**src/rtl/fifo_arb_pkg.sv**
```systemverilog
// Shared types and helpers for the FIFO write-port arbiter.
// Holds the arbiter state encoding and the packed-data lane offset helper.
package fifo_arb_pkg;

    typedef enum logic {
        IDLE  = 1'b0,
        GRANT = 1'b1
    } arb_state_t;

    // Bit offset of requester idx inside a packed {req N-1, ..., req 0} data bus.
    function automatic int unsigned data_lsb(input int unsigned idx, input int unsigned width);
        return idx * width;
    endfunction

endpackage

```
**src/rtl/fifo_wr_arbiter_rr_pick.sv**
```systemverilog
// Rotate-priority picker: returns the first set request at or after rr_ptr,
// wrapping explicitly so NUM_REQ need not be a power of two.
module rr_pick #(
    parameter int NUM_REQ = 4,
    parameter int IW      = $clog2(NUM_REQ)
) (
    input  logic [NUM_REQ-1:0] req,
    input  logic [IW-1:0]      rr_ptr,
    output logic               any,
    output logic [IW-1:0]      pick
);

    always_comb begin
        int idx;
        any  = |req;
        pick = '0;
        idx  = 0;
        // Walk offsets from far to near so the nearest set request wins.
        for (int off = NUM_REQ - 1; off >= 0; off--) begin
            idx = int'(rr_ptr) + off;
            if (idx >= NUM_REQ) begin
                idx = idx - NUM_REQ;
            end
            if (req[idx]) begin
                pick = IW'(idx);
            end
        end
    end

endmodule

```
**src/rtl/fifo_wr_arbiter.sv**
```systemverilog
// Round-robin arbiter sharing the async FIFO write port among NUM_REQ producers.
// A grant lasts until the owner's last word or MAX_BURST words, then rotates.
//
// Handshake: a word moves when req_valid[i] & req_ready[i] are both high on a
// wclk edge; req_ready is only ever high for the current owner while the FIFO
// is not full, and that same condition drives fifo_w_en combinationally.
module fifo_wr_arbiter
    import fifo_arb_pkg::*;
#(
    parameter int NUM_REQ   = 4,
    parameter int Width     = 8,
    parameter int MAX_BURST = 4
) (
    input  logic                       wclk,
    input  logic                       wrst,
    input  logic [NUM_REQ-1:0]         req_valid,
    input  logic [NUM_REQ-1:0]         req_last,
    input  logic [NUM_REQ*Width-1:0]   req_data,
    output logic [NUM_REQ-1:0]         req_ready,
    input  logic                       fifo_full,
    output logic                       fifo_w_en,
    output logic [Width-1:0]           fifo_data,
    output logic [$clog2(NUM_REQ)-1:0] grant_id,
    output logic                       busy
);

    localparam int IW = $clog2(NUM_REQ);
    localparam int BW = $clog2(MAX_BURST) + 1;
    localparam logic [BW-1:0] BURST_END = BW'(MAX_BURST - 1);
    localparam logic [IW-1:0] LAST_IDX  = IW'(NUM_REQ - 1);

    arb_state_t       state;
    arb_state_t       state_next;
    logic [IW-1:0]    rr_ptr;
    logic [BW-1:0]    burst_cnt;
    logic             pick_any;
    logic [IW-1:0]    pick_idx;
    logic             owner_valid;
    logic             owner_last;
    logic [Width-1:0] owner_data;
    logic             transfer;
    logic             done;

    rr_pick #(
        .NUM_REQ (NUM_REQ),
        .IW      (IW)
    ) u_pick (
        .req    (req_valid),
        .rr_ptr (rr_ptr),
        .any    (pick_any),
        .pick   (pick_idx)
    );

    // Owner mux written as a compare loop so out-of-range indices select nothing.
    always_comb begin
        owner_valid = 1'b0;
        owner_last  = 1'b0;
        owner_data  = '0;
        for (int i = 0; i < NUM_REQ; i++) begin
            if (grant_id == IW'(i)) begin
                owner_valid = req_valid[i];
                owner_last  = req_last[i];
                owner_data  = req_data[data_lsb(i, Width) +: Width];
            end
        end
    end

    assign busy      = (state == GRANT);
    assign transfer  = busy & owner_valid & ~fifo_full;
    assign done      = transfer & (owner_last | (burst_cnt == BURST_END));
    assign fifo_w_en = transfer;
    assign fifo_data = transfer ? owner_data : '0;

    always_comb begin
        req_ready = '0;
        for (int i = 0; i < NUM_REQ; i++) begin
            if (busy && !fifo_full && (grant_id == IW'(i))) begin
                req_ready[i] = 1'b1;
            end
        end
    end

    always_ff @(posedge wclk) begin
        if (wrst) begin
            state <= IDLE;
        end else begin
            state <= state_next;
        end
    end

    always_comb begin
        state_next = state;
        case (state)
            IDLE:    if (pick_any) state_next = GRANT;
            GRANT:   if (done)     state_next = IDLE;
            default: state_next = IDLE;
        endcase
    end

    always_ff @(posedge wclk) begin
        if (wrst) begin
            rr_ptr    <= '0;
            grant_id  <= '0;
            burst_cnt <= '0;
        end else begin
            if (state == IDLE && pick_any) begin
                grant_id  <= pick_idx;
                burst_cnt <= '0;
            end
            // Counter returns to zero on release so it never reaches MAX_BURST.
            if (transfer) begin
                burst_cnt <= done ? '0 : burst_cnt + BW'(1);
            end
            if (done) begin
                rr_ptr <= (grant_id == LAST_IDX) ? '0 : grant_id + IW'(1);
            end
        end
    end

endmodule
```
**config.mk**
```make
export PLATFORM = asap7
export DESIGN_NAME = fifo_wr_arbiter
export DESIGN_NICKNAME = d
export VERILOG_FILES = /design/src/rtl/fifo_arb_pkg.sv /design/src/rtl/fifo_wr_arbiter_rr_pick.sv /design/src/rtl/fifo_wr_arbiter.sv
export SDC_FILE = /design/constraint.sdc
export NUM_CORES = 1
export LEC_CHECK = 0
export ABC_CLOCK_PERIOD_IN_PS = 175
export BUFFER_PORTS_ARGS = -buffer_cell BUFx2_ASAP7_75t_R
export CELL_PAD_IN_SITES_DETAIL_PLACEMENT = 1
export CELL_PAD_IN_SITES_GLOBAL_PLACEMENT = 1
export CORE_MARGIN = 3
export CORE_UTILIZATION = 29
export CORNER = BC
export CTS_CLUSTER_SIZE = 14
export DETAILED_ROUTE_END_ITERATION = 6
export GPL_TIMING_DRIVEN = 0
export PLACE_DENSITY = 0.83
export SYNTH_ARGS = -nofsm -noshare
export SYNTH_HDL_FRONTEND = slang
export SYNTH_SLANG_ARGS = --single-unit
```
**constraint.sdc**
```tcl
# times in ps, capacitances in fF
create_clock -name wclk -period 175 [get_ports wclk]
set_clock_uncertainty 15 [all_clocks]
set_input_delay 26.25 -clock wclk [delete_from_list [all_inputs] [get_ports wclk]]
set_output_delay 26.25 -clock wclk [all_outputs]
set_load 10 [all_outputs]
```
==> metrics.log, run 1 <==
INFO  metric power.leakage = 18.1 nW
INFO  metric status = finished, violations left
INFO  metric path_clk_slew = approximately 12 ps
INFO  metric achievable-frequency = 4.15 GHz
INFO  metric viasPerCell = 5.95
INFO  metric die_y = 12.8 um
INFO  metric placementRows = 24
INFO  metric number_of_instances_in_the_synthesized_netlist = between 100 and 150
INFO  metric yosys_warnings = 1
INFO  metric cts_max_path_buffers = 2
INFO  metric io_pins = 59
INFO  metric grt_setup_unrepaired = true
INFO  metric root_buffer = BUFx2
INFO  metric detailedRoute.firstPassIterationCount = 3
INFO  metric grt_pass1_vias = 1,508
INFO  metric worst_slack = -65.8 ps
INFO  metric grt_overflow = 0
INFO  metric timing.critical_path.from_type = flip-flop
INFO  metric violations = negative setup slack
INFO  metric grt_use_total = a little over 4%
INFO  metric clock_tree.htree_level_count = 1
INFO  metric timing.final.crit_share = 138%
INFO  metric slew_headroom = between 80% and 90%
INFO  metric areaGrowthSynthToFinish = 68.4%
INFO  metric route.detailed.wl_per_inst = 2.30 um
INFO  metric final_hold_viol_count = 0
INFO  metric crit_path_top_delay_cell = DFFHQNx1
INFO  metric critical_path_peak_fanout = 9
INFO  metric final_util = 51.9%
INFO  metric vias = between 1,500 and 2,000
INFO  metric hold_class = input port to flip-flop
INFO  metric power_density = approximately 15,000 nW/um^2
INFO  metric number_of_nets_with_antenna_violations_after_detailed_routing = 0
INFO  metric initial_core_util = between 30% and 40%
INFO  metric nets_in_the_synthesized_netlist = roughly 180
INFO  metric routability_cong = 0.531
INFO  metric core_region_area = 44.1 um^2
INFO  metric maxSlewViolCount = 0
INFO  metric cts_tree = done
INFO  metric io_buf_count = 58
INFO  metric max_slew.worst_pin.slew = between 30 and 40 ps
INFO  metric setup.worst_path.start = grant_id[1]$_SDFFE_PP0P_
INFO  metric setup.reg_to_reg.worst_slack = -30 ps
INFO  metric antenna_cells_inserted = 0
INFO  metric synth.avg_cell_area = 0.103 um^2
INFO  metric setup_failing_eps_final = 20
INFO  metric maxCapViolations = 0
INFO  metric worst_ep_arrival_time = about 200 ps
INFO  metric cts-buffers-inserted = 3
INFO  metric finalCriticalPeriod = roughly 240 ps
INFO  metric critPathMaxStageDelay = 38 ps
INFO  metric power.internal = 0.215 mW
INFO  metric tritoncts_num_sinks = 8
INFO  metric floorplan.die_area = ~160 um^2
INFO  metric min_from = wrst
INFO  metric worstPathRequired = 134 ps
INFO  metric hpwl = 461 um
INFO  metric detail_route.iter0.violations = 51
INFO  metric synth.lib_cells_used.distinct = 21
INFO  metric pwr-share-comb = about 60%
INFO  metric maximum_number_of_pins_on_one_net_before_global_route_repair = 11
INFO  metric final_cell_area = roughly 23 um^2
INFO  metric final_layout_size_suffix_gt1_share = 70.9%
INFO  metric kind_of_capture_point_of_the_worst_setup_path = output port
INFO  metric reg2reg_from = grant_id[0]$_SDFFE_PP0P_
INFO  metric layout.nets = 250
INFO  metric timing_worst_setup_path_type = flip-flop to output port
INFO  metric synth.yosys.seq_area_share = 17.2%
INFO  metric drc = 0
INFO  metric power_frac_clock = 17.0%
INFO  metric global_route_wire_length_before_repair = 842 um
INFO  metric power.ir.vdd_worst = 2.45 mV
INFO  metric yosys_register_bits = 8
INFO  metric crit_chain = BUFx6f, AND2x4, AO21x1, AOI22x1, INVx3, BUFx12f, OA211x2, BUFx6f
INFO  metric seqPwrFrac = a little under a quarter
INFO  metric critical_path.most_common_cell = BUFx6f
INFO  metric sw_frac_of_total = 35.7%
INFO  metric clk-insertion-delay-late = 29 ps
INFO  metric die_width = 12.8 um
INFO  metric syn_area = ~14 um^2
INFO  metric routed_wirelength = around 600 um
INFO  metric switchingPower = 0.120 mW
INFO  metric placed_area = 19.8 um^2
==> final timing paths <==
path                                    end  cells after the start
hold / removal     grant_id[1]$_SDFFE_PP0P_                      3
hold reg to reg   burst_cnt[2]$_SDFFE_PP0P_                      2
setup reg to reg     rr_ptr[1]$_SDFFE_PP0P_                      7
setup / recovery               fifo_data[4]                      8
==> cells in the final DEF, fill, tap and decap left out, types with 3 or more instances in the layout <==
master and count:
BUFx2 47, OR3x1 4, INVx1 12, NAND2x1 5, BUFx4f 4, BUFx6f 16, AND3x1 4, OA21x2 10
BUFx3 11, DFFHQNx1 6, BUFx12f 4, AO21x1 22, AND2x2 19, NOR2x1 3, OA211x2 15, OR2x2 9
==> cell families after synthesis <==
| logic type | Yosys count | synth area share, % |
|---|---|---|
| AOI/OAI and AO/OA | 51 | 38.8 |
| and+or+nand+nor | 50 | 32.7 |
| buffers and inverters | 22 | 10.1 |
| DFF | 8 | 17.2 |
| xor gates and xnor gates | 1 | 1.18 |
==> critical path, delay by kind of cell (launching register included) <==
| family | cells | cell delay (ps) |
|---|---|---|
| and+or+nand+nor | 1 | 13 |
| buffers and inverters | 4 | 57 |
| DFF | 1 | 38 |
| AOI/OAI and AO/OA | 3 | 60 |
==> power by group through the flow <==
| stage | Clock [mW] | Combinational [mW] | Sequential (mW) |
|---|---|---|---|
| 2_1_floorplan | 0 | 0.120 | 0.0810 |
| 3_3_place_gp | 0 | 0.161 | 0.0817 |
| 3_5_place_dp | 0 | 0.162 | 0.0819 |
| 4_1_cts | 0.0569 | 0.197 | 0.0787 |
| 5_1_grt | 0.0596 | 0.207 | 0.0787 |
| 6_report | 0.0570 | 0.200 | 0.0784 |
==> cell type report <==
class / count / area, um^2
plain buffers: 8 / 1.22
well taps: 48 / 1.40
multi-input cells: 102 / 10.2
flip-flops and latches: 8 / 2.36
inverters: 14 / 0.656
fillers: 350 / 21.2
repair buffers: 70 / 6.72
clock buffers: 4 / 0.292
==> flip-flops by register name, summed over array words and instances, names as in the netlist <==
signal and cells:
burst_cnt 3, busy 1, grant_id 2, rr_ptr 2
==> routing by layer <==
metal	vias up	track usage, %	routed length, um	share of wire, %
M1	605	-	-	-
M2	803	8.99	230	39
M3	82	6.80	225	39
M4	21	2.64	84	14
M5	0	1.96	43	7.4
M6	0	0	0	0
M7	-	0	0	0
==> what timing repair did <==
action | in CTS | in global routing
hold endpoints to repair | 1 | 0
resized for setup | 60 | 4
gates cloned | 1 | 0
setup buffers | 9 | 2
pin swaps | 12 | 2
hold buffers | 1 | 0
setup endpoints to repair | 20 | 21
==> synthesized netlist by cell type, drive strengths merged <==
library cell | number | area (um^2)
AND2 | 20 | 1.81
AND3 | 6 | 0.525
AO21 | 22 | 1.92
AO221 | 1 | 0.146
AOI21 | 1 | 0.117
AOI22 | 1 | 0.146
BUF | 8 | 0.729
DFFHQN | 8 | 2.33
INV | 14 | 0.642
NAND2 | 5 | 0.437
NOR2 | 5 | 0.437
OA21 | 10 | 1.02
OA211 | 15 | 1.75
OA222 | 1 | 0.175
OR2 | 9 | 0.787
OR3 | 4 | 0.350
OR4 | 1 | 0.102
XOR2 | 1 | 0.160
==> per-stage QoR <==
stage | hold slack, ps | total power [mW] | TNS [ps] | std cells | worst slack, ps
floorplan | 5.98 | 0.201 | -377 | 132 | -40.5
global placement | 21.5 | 0.242 | -664 | 238 | -57.5
detailed placement | 21.7 | 0.243 | -674 | 238 | -58.9
CTS | 2.34 | 0.333 | -806 | 253 | -64.3
global route | 2.83 | 0.345 | -1000 | 254 | -70.8
finish | 2.60 | 0.335 | -910 | 254 | -65.8
(Power assumes the default switching activity.)
==> run 2: changes to the inputs <==
Settings changed: ABC_AREA set to 1, CORE_UTILIZATION 29 to 31.
==> run 2 against run 1 <==
  * The flow still finishes with violations (negative setup slack)
  * Clock power shrank 2%
  * Die area is 5.3% higher
  * Sequential power is 0.5% higher
  * Critical path type unchanged
==> metrics.log, run 2 <==
INFO  metric grt_pass1_vias = 1,580
INFO  metric ys_top_cells_by_count = NAND2x1, AO21x1, INVx1
INFO  metric timing_worst_setup_path_type = flip-flop to output port
INFO  metric detailedRoute.firstPassIterationCount = 3
INFO  metric regs_by_ff_count = burst_cnt x3, grant_id x2, rr_ptr x2
INFO  metric grt_use_total = approximately 4.2%
INFO  metric final_util = 54.2%
INFO  metric synth.avg_cell_area = 0.110 um^2
INFO  metric critical_path_peak_fanout = 7
INFO  metric io_pins = 59
INFO  metric clk-insertion-delay-late = 28 ps
INFO  metric die_width = 13.2 um
INFO  metric io_buf_count = 57
INFO  metric placementRows = 25
INFO  metric vias = 1,630
INFO  metric synth_top_area_share = between 10 and 15%
INFO  metric grt_setup_unrepaired = true
INFO  metric leading_cell_type_in_the_layout_fill_and_taps_excluded = BUFx2
INFO  metric areaGrowthSynthToFinish = 63.1%
INFO  metric initial_core_util = 33.2%
INFO  metric maximum_number_of_pins_on_one_net_before_global_route_repair = 10
INFO  metric routed_wirelength = 638 um
INFO  metric largest_register_ff_count = 3
INFO  metric final_hold_viol_count = 0
INFO  metric violations = negative setup slack
INFO  metric synth_area_leader_cell = DFFHQNx1
INFO  metric yosys_register_bits = 8
INFO  metric core_region_area = ~48 um^2
INFO  metric worst_ep_arrival_time = 207 ps
INFO  metric cts_max_path_buffers = 2
INFO  metric worstPathRequired = 134 ps
INFO  metric finalCriticalPeriod = approximately 250 ps
INFO  metric number_of_nets_with_antenna_violations_after_detailed_routing = 0
INFO  metric setup_tns = -906 ps
INFO  metric cts-buffers-inserted = 3
INFO  metric grt_overflow = 0
INFO  metric achievable-frequency = 4.03 GHz
INFO  metric hpwl = 482 um
INFO  metric power_density = 15,700 nW/um^2
INFO  metric hold_class = input port to flip-flop
INFO  metric drc = 0
INFO  metric route.detailed.wl_per_inst = ~2.3 um
INFO  metric timing.final.crit_share = 142%
INFO  metric regMostFlops = burst_cnt
INFO  metric final_layout_size_suffix_gt1_share = 56.6%
INFO  metric routability_cong = 0.539
INFO  metric kind_of_capture_point_of_the_worst_setup_path = output port
INFO  metric power.ir.vdd_worst = 3.28 mV
INFO  metric power.leakage = just under 20 nW
INFO  metric cts_tree = done
INFO  metric synth.lib_cells_used.distinct = 26
INFO  metric detail_route.iter0.violations = 3
INFO  metric asyncSetResetFlopFracSynth = 0%
INFO  metric crit_path_top_delay_cell = DFFHQNx1
INFO  metric maxCapViolations = 0
INFO  metric viasPerCell = 5.86
INFO  metric synth_ff_type = DFFHQNx1
INFO  metric placement.setup.worst_slack = -80.3 ps
INFO  metric setup_failing_eps_final = 19
INFO  metric layout.nets = about 270
INFO  metric global_route_wire_length_before_repair = 918 um
INFO  metric setup.reg_to_reg.worst_slack = -32 ps
INFO  metric synth.yosys.seq_area_share = 14.6%
INFO  metric maxSlewViolCount = 0
INFO  metric fin_worst_hold_slack = about 9.4 ps
INFO  metric worst_slack = -73.3 ps
INFO  metric clock_tree.htree_level_count = 1
INFO  metric nets_in_the_synthesized_netlist = 189
INFO  metric floorplan.die_area = 174 um^2
INFO  metric syn_area = 16.0 um^2
INFO  metric critPathMaxStageDelay = 43 ps
INFO  metric antenna_cells_inserted = 0
INFO  metric slew_headroom = 88.8%
INFO  metric crit_chain = BUFx16f, INVx8, AO21x2, OAI21x1, AOI21x1, BUFx6f, OA21x2, OA21x2, BUFx6f
INFO  metric tritoncts_num_sinks = 8
INFO  metric yosys_warnings = 1
INFO  metric path_clk_slew = 13 ps
INFO  metric synth_area_leaders = DFFHQNx1, NAND2x1, OA21x2
INFO  metric die_y = 13.2 um
INFO  metric layout_common_cells = BUFx2, BUFx6f, NAND2x1, AO21x1, OA21x2
INFO  metric status = finished, violations left
INFO  metric final_cell_area = 26.1 um^2
INFO  metric most_common_cell_in_the_netlist = NAND2x1
INFO  metric max_slew.worst_pin.slew = about 36 ps
INFO  metric number_of_instances_in_the_synthesized_netlist = 146
INFO  metric placed_area = ~22 um^2
INFO  metric timing.critical_path.from_type = flip-flop
INFO  metric root_buffer = BUFx2
-- run 2: cell count changes in the layout (fill, tap and decap cells not counted), sizes merged, moves of 6 or more --
cell	previous run	this run
AND2	20	3
INV	14	20
OR2	9	3
NOR2	5	15
AOI21	1	13
AO22	0	9
NAND2	5	23
OA211	15	0
-- run 2: area by class of cell --
| cell class | instances | area [um^2] |
|---|---|---|
| fillers | 368 | 22.0 |
| flip-flops and latches | 8 | 2.35 |
| plain buffers | 5 | 0.919 |
| multi-input cells | 113 | 12.1 |
| well taps | 50 | 1.46 |
| inverters | 20 | 1.31 |
| clock buffers | 4 | 0.292 |
| repair buffers | 78 | 7.65 |
-- run 2: what timing repair did --
action                                 4_1_cts  5_1_grt
hold buffers                                 1        0
setup buffers                               12       10
resized for setup                           64       11
setup endpoints to repair                   20       22
endpoints found under the hold margin        4        0
pin swaps                                    9        5
-- run 2: final timing paths --
kind,from,end,cells past startpoint
hold reg to reg,burst_cnt[0]$_SDFFE_PP0P_,burst_cnt[0]$_SDFFE_PP0P_,2
setup / recovery,grant_id[1]$_SDFFE_PP0P_,fifo_data[1],9
hold / removal,wrst,burst_cnt[1]$_SDFFE_PP0P_,3
setup reg to reg,grant_id[1]$_SDFFE_PP0P_,rr_ptr[0]$_SDFFE_PP0P_,10
-- run 2: stage by stage --
step	power (mW)	cells
after CTS	0.389	270
after global placement	0.294	253
after detailed placement	0.295	253
after floorplan	0.250	146
final	0.409	278
after global routing	0.424	278
-- run 2: worst max-delay path: cells and delay by family (launching register included) --
family,cells,cell delay (ps)
flip-flops,1,43
AO/OA/AOI/OAI,5,70
buffers and inverters,4,61
-- run 2: power by group --
part | internal, mW | switching, mW | leakage [nW]
combinational | 0.130 | 0.144 | 18.0
clock | 0.0302 | 0.0258 | 0.174
sequential | 0.0752 | 0.00366 | 1.35
-- run 2: per-layer routing --
metal	share of wire (%)	wire, um	GRT usage (%)	up-vias
M4	15	97	3.11	12
M6	0	0	0	0
M1	-	-	-	655
M3	39	249	6.65	94
M2	41	259	9.54	869
M5	4.9	31	1.27	0
M7	0	0	0	-
-- run 2: logic make-up after synthesis --
| kind of cell | share of synthesized area (%) |
|---|---|
| AO/OA/AOI/OAI | 41.8 |
| flip-flops | 14.6 |
| AND/OR/NAND/NOR | 30.3 |
| XOR/XNOR | 1.00 |
| buffers and inverters | 12.3 |
